$ cat src/rtl/cmp3_arbiter_pkg.sv
// Shared definitions for the round-robin 3-bit comparator arbiter.
// Latency: n/a (types and constants only).
// Backpressure: n/a.
package cmp3_arbiter_pkg;

  // Operand width of the shared comparator.
  localparam int OPW = 3;

  // Arbiter FSM: IDLE picks a winner, EVAL registers its compare result.
  typedef enum logic {
    ST_IDLE = 1'b0,
    ST_EVAL = 1'b1
  } state_t;

  // Result bundle, ordered {L,E,G}.
  typedef struct packed {
    logic l;
    logic e;
    logic g;
  } leg_t;

endpackage

$ cat src/rtl/cmp3_arbiter_core.sv
// Combinational 3-bit unsigned magnitude comparator (gate-level form).
// Latency: 0 cycles, purely combinational.
// Backpressure: none; outputs follow the inputs.
module cmp3_core
  import cmp3_arbiter_pkg::*;
(
  input  logic [OPW-1:0] a,
  input  logic [OPW-1:0] b,
  output logic           L,
  output logic           E,
  output logic           G
);

  // Per-bit equality terms, shared by all three outputs.
  logic [OPW-1:0] eq;

  assign eq = ~(a ^ b);

  // The most significant differing bit decides; lower bits only count when
  // every bit above them matches.
  assign G = (a[2] & ~b[2])
           | (eq[2] & a[1] & ~b[1])
           | (eq[2] & eq[1] & a[0] & ~b[0]);

  assign L = (~a[2] & b[2])
           | (eq[2] & ~a[1] & b[1])
           | (eq[2] & eq[1] & ~a[0] & b[0]);

  assign E = &eq;

endmodule

$ cat src/rtl/cmp3_arbiter.sv
// Round-robin arbiter sharing one registered 3-bit comparator among N requesters.
// Latency: grant one edge after an eligible request, done/result one edge after grant.
// Backpressure: one compare in flight; requests are not sampled during EVAL.
module cmp3_arbiter
  import cmp3_arbiter_pkg::*;
#(
  parameter  int N   = 4,
  localparam int IDW = $clog2(N)
) (
  input  logic             clk,
  input  logic             rst_n,
  input  logic [N-1:0]     req,
  input  logic [N-1:0]     req_mask,
  input  logic [OPW*N-1:0] a_in,
  input  logic [OPW*N-1:0] b_in,
  output logic [N-1:0]     gnt,
  output logic             busy,
  output logic             done,
  output logic [IDW-1:0]   res_id,
  output logic             L,
  output logic             E,
  output logic             G
);

  localparam logic [IDW:0]   NW   = (IDW+1)'(N);
  localparam logic [IDW-1:0] LAST = IDW'(N-1);

  state_t         state, state_nxt;
  logic [IDW-1:0] rr_ptr, rr_nxt;
  logic [IDW-1:0] win_r, win_nxt;
  logic [OPW-1:0] a_r, a_nxt;
  logic [OPW-1:0] b_r, b_nxt;
  logic [N-1:0]   gnt_nxt;
  logic           busy_nxt;
  logic           done_nxt;
  logic [IDW-1:0] res_id_nxt;
  leg_t           res_r, res_nxt;

  logic [OPW-1:0] a_arr [N];
  logic [OPW-1:0] b_arr [N];
  logic [IDW:0]   pick;
  logic           cmp_l, cmp_e, cmp_g;

  // First eligible requester at or above ptr, wrapping; MSB flags "found".
  function automatic logic [IDW:0] rr_pick(input logic [N-1:0]   elig,
                                           input logic [IDW-1:0] ptr);
    logic [IDW:0]   idx;
    logic           found;
    logic [IDW-1:0] sel;
    found = 1'b0;
    sel   = '0;
    for (int k = 0; k < N; k++) begin
      idx = {1'b0, ptr} + (IDW+1)'(k);
      if (idx >= NW) idx = idx - NW;
      if (!found && elig[idx[IDW-1:0]]) begin
        found = 1'b1;
        sel   = idx[IDW-1:0];
      end
    end
    return {found, sel};
  endfunction

  // Unpack the flat operand buses into per-requester lanes.
  always_comb begin
    for (int i = 0; i < N; i++) begin
      a_arr[i] = a_in[OPW*i +: OPW];
      b_arr[i] = b_in[OPW*i +: OPW];
    end
  end

  assign pick = rr_pick(req & req_mask, rr_ptr);

  // The single shared comparator always looks at the captured operands.
  cmp3_core u_core (
    .a (a_r),
    .b (b_r),
    .L (cmp_l),
    .E (cmp_e),
    .G (cmp_g)
  );

  assign L = res_r.l;
  assign E = res_r.e;
  assign G = res_r.g;

  // Next-state and next-output logic; results and pointer hold unless updated.
  always_comb begin
    state_nxt  = state;
    rr_nxt     = rr_ptr;
    win_nxt    = win_r;
    a_nxt      = a_r;
    b_nxt      = b_r;
    gnt_nxt    = '0;
    busy_nxt   = 1'b0;
    done_nxt   = 1'b0;
    res_id_nxt = res_id;
    res_nxt    = res_r;
    case (state)
      ST_IDLE: begin
        if (pick[IDW]) begin
          a_nxt     = a_arr[pick[IDW-1:0]];
          b_nxt     = b_arr[pick[IDW-1:0]];
          win_nxt   = pick[IDW-1:0];
          gnt_nxt   = {{(N-1){1'b0}}, 1'b1} << pick[IDW-1:0];
          busy_nxt  = 1'b1;
          state_nxt = ST_EVAL;
        end
      end
      ST_EVAL: begin
        done_nxt   = 1'b1;
        res_nxt    = '{l: cmp_l, e: cmp_e, g: cmp_g};
        res_id_nxt = win_r;
        rr_nxt     = (win_r == LAST) ? '0 : win_r + 1'b1;
        state_nxt  = ST_IDLE;
      end
      default: state_nxt = ST_IDLE;
    endcase
  end

  // State and output registers; reset drops any in-flight compare.
  always_ff @(posedge clk) begin
    if (!rst_n) begin
      state  <= ST_IDLE;
      rr_ptr <= '0;
      win_r  <= '0;
      a_r    <= '0;
      b_r    <= '0;
      gnt    <= '0;
      busy   <= 1'b0;
      done   <= 1'b0;
      res_id <= '0;
      res_r  <= '0;
    end else begin
      state  <= state_nxt;
      rr_ptr <= rr_nxt;
      win_r  <= win_nxt;
      a_r    <= a_nxt;
      b_r    <= b_nxt;
      gnt    <= gnt_nxt;
      busy   <= busy_nxt;
      done   <= done_nxt;
      res_id <= res_id_nxt;
      res_r  <= res_nxt;
    end
  end

endmodule
$ cat config.mk
export PLATFORM = ihp-sg13g2
export DESIGN_NAME = cmp3_arbiter
export DESIGN_NICKNAME = d
export VERILOG_FILES = /design/src/rtl/cmp3_arbiter_pkg.sv /design/src/rtl/cmp3_arbiter_core.sv /design/src/rtl/cmp3_arbiter.sv
export SDC_FILE = /design/constraint.sdc
export NUM_CORES = 1
export LEC_CHECK = 0
export BUFFER_PORTS_ARGS = -buffer_cell sg13g2_buf_2
export CORE_MARGIN = 22
export CORE_UTILIZATION = 55
export DETAILED_ROUTE_END_ITERATION = 10
export HOLD_SLACK_MARGIN = 0.15
export PLACE_DENSITY = 0.86
export SYNTH_ARGS = -nofsm -noshare
export SYNTH_HDL_FRONTEND = slang
export SYNTH_HIERARCHICAL = 1
export SYNTH_SLANG_ARGS = --single-unit
$ cat constraint.sdc
create_clock -name clk -period 3.61 [get_ports clk]
set_clock_uncertainty 0.2 [all_clocks]
set_input_delay 0.722 -clock clk [delete_from_list [all_inputs] [get_ports clk]]
set_output_delay 0.722 -clock clk [all_outputs]
set_load 0.03 [all_outputs]
==> impl_metrics.yaml, run 1 <==
worst_setup_path:
  critPathRequiredTime_ns: 3.50
  cp_num_buf_inv: 2
  cp_cell_sequence: "buf_2 > and2_2 > nand3_1 > a21oi_2 > buf_1 > mux4_1 > a21o_1"
  start_kind: "input port"
  critPathKind: "input port to flop"
  crit_path_start: "req_mask[2]"
  slowest_stage: "mux4_1"
  critPathMaxFanout: 6
  max_stage_delay_ns: 0.30
  crit_arrival_ns: 1.82
  r2r-start: "rr_ptr[1]"
  cp-end-kind: "flop"
  crit_family: "buffers and inverters"
place:
  dp_hpwl_microns: 3610
  placed_cell_area_sq_mm: 0.00268
  io_buffer_count: 44
  gp_congestion: 0.582
  dp_cells: 175
floorplanning:
  rows: 16
  tap-cell-count: 0
  die_x_microns: 107
  die_area_sq_mm: 0.0114
  initial_utilization: 0.576
  core-area_sq_mm: 0.00377
  die_y_microns: 107
  pin_count: 45
routing:
  dr.pass1.iters: 4
  wl_metal2_microns: 2330
  antenna_left: 0
  drc: 0
  wl_microns: 4350
  routedWlPerCell_microns: 23.7
  wl_metal3_microns: 1960
  dr_wl_metal4_microns: 54
  drt_iter0_markers: 45
  detailroute.via_count: 954
  avgViaCountPerCell: 5.21
timing:
  hold_ws_ns: 0.182
  slew_violations: 0
  tightest_slew_ns: 0.281
  max-slew-margin-rel: 0.888
  setup-tns-final_ns: 0
  fmax_ghz: 0.519
  finalCritPeriodShare: 0.534
  drv_fanout: 0
  hold_viol: 0
  rsz0062_at_grt: "no"
  setup_viol: 0
  min_period_ns: 1.93
synth:
  ys_seq_area_frac: 0.473
  synth_common_cells: "dfrbpq_1 (21), and2_1 (18), nor2b_1 (8), mux2_1 (7)"
  synth_most_common_cell: "dfrbpq_1"
  syn_avg_cell_area_sq_um: 19.6
  ys.flop_type: "dfrbpq_1"
  yosys.cell_types.count: 26
  yosys_warnings: 4
  synth_area_sq_mm: 0.00217
  synthCells: 111
  netlist_top_cells_area: "dfrbpq_1 (47%), mux4_1 (11%), and2_1 (7.5%), mux2_1 (5.8%), a21o_1 (3.5%)"
  synth_largest_area_cell: "dfrbpq_1"
  synth-seq-cells: 21
  yosys.area.top_type_share: 0.473
cts:
  path_clk_slew_ns: 0.07
  cts-root-buf: "buf_2"
  cts_hold_buffers: 0
  cts_resized: 0
  cts.sinks: 21
  ctsHtreeMaxLevel: 2
  postCtsSetupRepairBufs: 0
  numCtsBuffers: 5
  clock_latency_ns: 0.20
  clk_path_buf_depth: 2
  tritoncts: "done"
worst_hold_path:
  hold_class: "flop to flop"
  worstHoldStart: "a_r[0]"
grt:
  grt_overflow_total: 0
  grt_pass1_wl_microns: 6640
  grt_pass1_vias: 1035
  grt_max_degree: 9
  grt_antenna_before_repair: 0
  grt_use_total: 0.0568
layout:
  diodes: 0
  drive_above_1_share: 0.301
  final_cells: 183
  final_nets: 216
  nFillCells: 164
  finalInstanceArea_sq_mm: 0.00274
  syn_to_final_growth_pct: 26.0
power_and_ir_drop:
  p_leak_uw: 0.0820
  cellPowerDensity_mw_per_mm2: 197
  ir_drop_mv: 1.85
flow_run:
  maxCapViolations: 0
outcome:
  outcome: "finished clean"
worst reg2reg max path, stage delays in order, from the launching register on:
cell	delay [ns]
dfrbpq_1	0.24
nand3_1	0.05
nand3_1	0.10
a21oi_2	0.12
buf_1	0.28
mux4_1	0.30
a21o_1	0.12
sequential cells by signal, indices dropped and copies added (netlist names):
name and cells:
rr_ptr 2, L 1, G 1, res_id 2
done 1, E 1, b_r 3, a_r 3
busy 1, gnt 4, win_r 2
final cells by class:
class | instances | area (sq um) | share of cell area
multi-input combinational | 78 | 1030 | 0.375
sequential | 21 | 1030 | 0.375
timing repair buffer | 48 | 428 | 0.156
tie | 21 | 152 | 0.0556
clock buffer | 5 | 45.4 | 0.0166
inverter | 7 | 39.9 | 0.0146
clock inverter | 3 | 16.3 | 0.00596
power by group:
part / switching, uW / internal [uW]
registers: 10.6 / 338
clock network: 52.7 / 30.2
logic: 46.7 / 61.6
total: 110 / 430
cells by family (layout without fill, tap and decap cells):
kind of cell,Yosys count,count (layout),share of synthesized area
AO/OA/AOI/OAI,18,18,0.0967
XOR/XNOR,2,2,0.0134
buffers and inverters,11,63,0.0501
flip-flops,21,21,0.473
multiplexers,14,14,0.173
other,1,21,0.00334
AND/OR/NAND/NOR,44,44,0.190
routing by layer:
metal / GRT usage / vias to the layer above / share of wire
Metal1: - / 533 / -
Metal2: 0.148 / 408 / 0.54
Metal3: 0.0875 / 13 / 0.45
Metal4: 0 / 0 / 0.012
Metal5: 0 / - / 0
per-stage QoR:
step                utilization  power (uW)  setup WS, ns
finish                    0.726         540          1.68
global route              0.726         560          1.62
CTS                       0.726         542          1.69
detailed placement        0.710         463          1.47
global placement          0.710         458          1.51
floorplan                     -         437          1.86
path summary, 6_finish.rpt:
path                            cells past startpoint     end  slack (ns)
worst max register to register                      6  b_r[1]        2.09
worst max-delay path                                7  b_r[1]        1.68
worst min-delay path                                2  a_r[0]        0.18
worst min register to register                      2  a_r[0]        0.18
placed cells by master (no fill, tap or decap), drive strengths merged:
cell,n
buf,53
dfrbpq,21
tiehi,21
and2,19
inv,10
nor2b,8
mux2,8
mux4,6
a21o,6
a22oi,5
a21oi,5
nor3,4
nand2,3
nand3,3
nor2,2
xnor2,2
nand2b,2
a221oi,2
or3,2
nand3b,1
Note: power is estimated with default switching activity, not from simulation.
==> run 2: changes to the inputs <==
Settings changed: ABC_AREA set to 1, CORE_UTILIZATION 55 to 48, PLACE_DENSITY 0.86 to 0.77.
Clock period 3.61 ns to 1.7 ns, I/O delays scaled along.
==> run 2 against run 1 <==
Compared with the run above: wire length increased by 32%; utilization decreased by 5.1 points; critical path type is now flop to flop; count of clock-buffer cells in the layout unchanged.
==> impl_metrics.yaml, run 2 <==
place:
  gp_congestion: 0.531
  dp_slack_ns: 0.00975
  dp_hpwl_microns: 4520
  io_buffer_count: 44
layout:
  top_register: "gnt"
  drive_above_1_share: 0.220
  final_common_cell: "nand2_1"
  final_nets: 347
  diodes: 0
  syn_to_final_growth_pct: 35.7
  largest_register_ffs: 4
  reg.largest.list: "gnt x4, a_r x3, b_r x3"
  layout_common_cells: "nand2_1 (59), buf_2 (45), nand3_1 (27)"
grt:
  grt_antenna_before_repair: 0
  grt_overflow_total: 0
  grt_max_degree: 9
  grt_use_total: 0.0566
  grt_pass1_vias: 1525
  grt_pass1_wl_microns: 8910
routing:
  antenna_left: 0
  drc: 0
  dr.pass1.iters: 4
  avgViaCountPerCell: 5.10
  routedWlPerCell_microns: 18.3
  detailroute.via_count: 1602
  drt_iter0_markers: 77
  wl_microns: 5750
worst_setup_path:
  timing.rr.end: "b_r[1]"
  critPathMaxFanout: 8
  reg2reg_setup_slack_ns: 0.08
  start_kind: "flop"
  r2r_cells: 12
  critPathRequiredTime_ns: 1.57
  r2r-start: "rr_ptr[1]"
  endpoint: "b_r[1]"
  crit_arrival_ns: 1.49
  critPathKind: "flop to flop"
  crit_path_start: "rr_ptr[1]"
  cp-end-kind: "flop"
flow_run:
  maxCapViolations: 0
synth:
  synth_most_common_cell: "nand2_1"
  yosys_warnings: 4
  synthCells: 212
  ys_seq_area_frac: 0.392
  synth_area_sq_mm: 0.00262
  synth_largest_area_cell: "dfrbpq_1"
  yosys.cell_types.count: 23
  yosys.area.top_type_share: 0.392
  syn_avg_cell_area_sq_um: 12.4
  synth_common_cells: "nand2_1 (62), nand3_1 (27), dfrbpq_1 (21), nor2_1 (20), inv_1 (19)"
  netlist_top_cells_area: "dfrbpq_1 (39%), nand2_1 (17%), nand3_1 (9.3%), nor2_1 (5.5%), inv_1 (3.9%)"
  synth-seq-cells: 21
  ys.flop_type: "dfrbpq_1"
timing:
  finalWorstSetupSlack_ns: 0.0797
  hold_viol: 0
  fmax_ghz: 0.617
  min_period_ns: 1.62
  drv_fanout: 0
  tightest_slew_ns: 0.219
  finalCritPeriodShare: 0.953
  max-slew-margin-rel: 0.913
  hold_ws_ns: 0.146
  setup_viol: 0
  slew_violations: 0
worst_hold_path:
  hold_class: "flop to flop"
  worstHoldStart: "rr_ptr[0]"
cts:
  cts.sinks: 21
  path_clk_slew_ns: 0.04
  cts-root-buf: "buf_4"
  clock_latency_ns: 0.19
  clk_path_buf_depth: 2
  ctsHtreeMaxLevel: 2
  tritoncts: "done"
  numCtsBuffers: 5
power_and_ir_drop:
  ir_drop_mv: 7.23
  cellPowerDensity_mw_per_mm2: 516
  p_leak_uw: 0.121
floorplanning:
  die_area_sq_mm: 0.0139
  die_x_microns: 118
  pin_count: 45
  rows: 19
  die_y_microns: 118
  core-area_sq_mm: 0.00527
  tap-cell-count: 0
  initial_utilization: 0.497
outcome:
  outcome: "finished clean"
-- run 2: cell count changes in the layout (fill, tap and decap cells not counted), moves of 13 or more --
cell	previous run	this run
and2_1	18	0
buf_1	4	21
inv_1	9	22
nand2_1	3	59
nand3_1	3	27
nor2_1	2	19
-- run 2: kinds of logic (layout without fill, tap and decap cells) --
| group | count (synthesis) | after routing | share of synthesized area |
|---|---|---|---|
| compound gates | 19 | 19 | 0.0671 |
| xor+xnor | 4 | 4 | 0.0221 |
| buf+inv | 27 | 109 | 0.0768 |
| flops | 21 | 21 | 0.392 |
| other cells | 1 | 21 | 0.00277 |
| simple gates | 140 | 140 | 0.439 |
-- run 2: how the worst min path moves through the flow --
stage / slack [ns] / end / cells after the start
floorplan: 0.1 / res_id[1] / 2
global placement: 0.08 / G / 2
detailed placement: 0.08 / E / 2
CTS: 0.16 / a_r[2] / 2
global route: 0.17 / rr_ptr[0] / 1
finish: 0.15 / rr_ptr[0] / 1
-- run 2: area by class of cell --
type / instances / area, sq um
clock buffer: 5 / 72.6
clock inverter: 3 / 16.3
fill: 305 / 1710
inverter: 23 / 132
multi-input combinational: 163 / 1400
sequential: 21 / 1030
tie: 21 / 152
timing repair buffer: 78 / 755
-- run 2: what timing repair did --
item                                   CTS  global route
hold buffers                            11             0
gates resized for setup                  0             7
setup buffers                            0             6
endpoints found under the hold margin    8             0
setup endpoints to repair                0             6
-- run 2: through the flow --
step | utilization | instance area, sq um | total power, uW | TNS [ns] | instances
after floorplan | - | 2770 | 1370 | 0 | 232
after global routing | 0.675 | 3560 | 1960 | -0.301 | 314
after detailed placement | 0.611 | 3220 | 1540 | 0 | 289
final | 0.675 | 3560 | 1840 | 0 | 314
after CTS | 0.662 | 3490 | 1800 | 0 | 308
after global placement | 0.611 | 3220 | 1520 | 0 | 289
-- run 2: metal layers --
layer | GRT usage | up-vias | wire (microns)
Metal5 | 0 | - | 9
Metal4 | 0 | 4 | 70
Metal3 | 0.0816 | 25 | 2400
Metal2 | 0.154 | 698 | 3270
Metal1 | - | 875 | -
-- run 2: critical path, cell delays in order (launching register included) --
cell      delay, ns
dfrbpq_1       0.24
xnor2_1        0.20
inv_2          0.08
nand2_2        0.04
nand2_2        0.06
nand2_1        0.06
nand3_1        0.14
nand2_2        0.12
buf_1          0.13
nor2_1         0.05
nor3_1         0.10
nor2_1         0.06
nor2_1         0.05
-- run 2: power breakdown --
group          switching (uW)  internal [uW]
logic                     413            320
registers                54.7            822
clock network             115            114
total                     582           1260
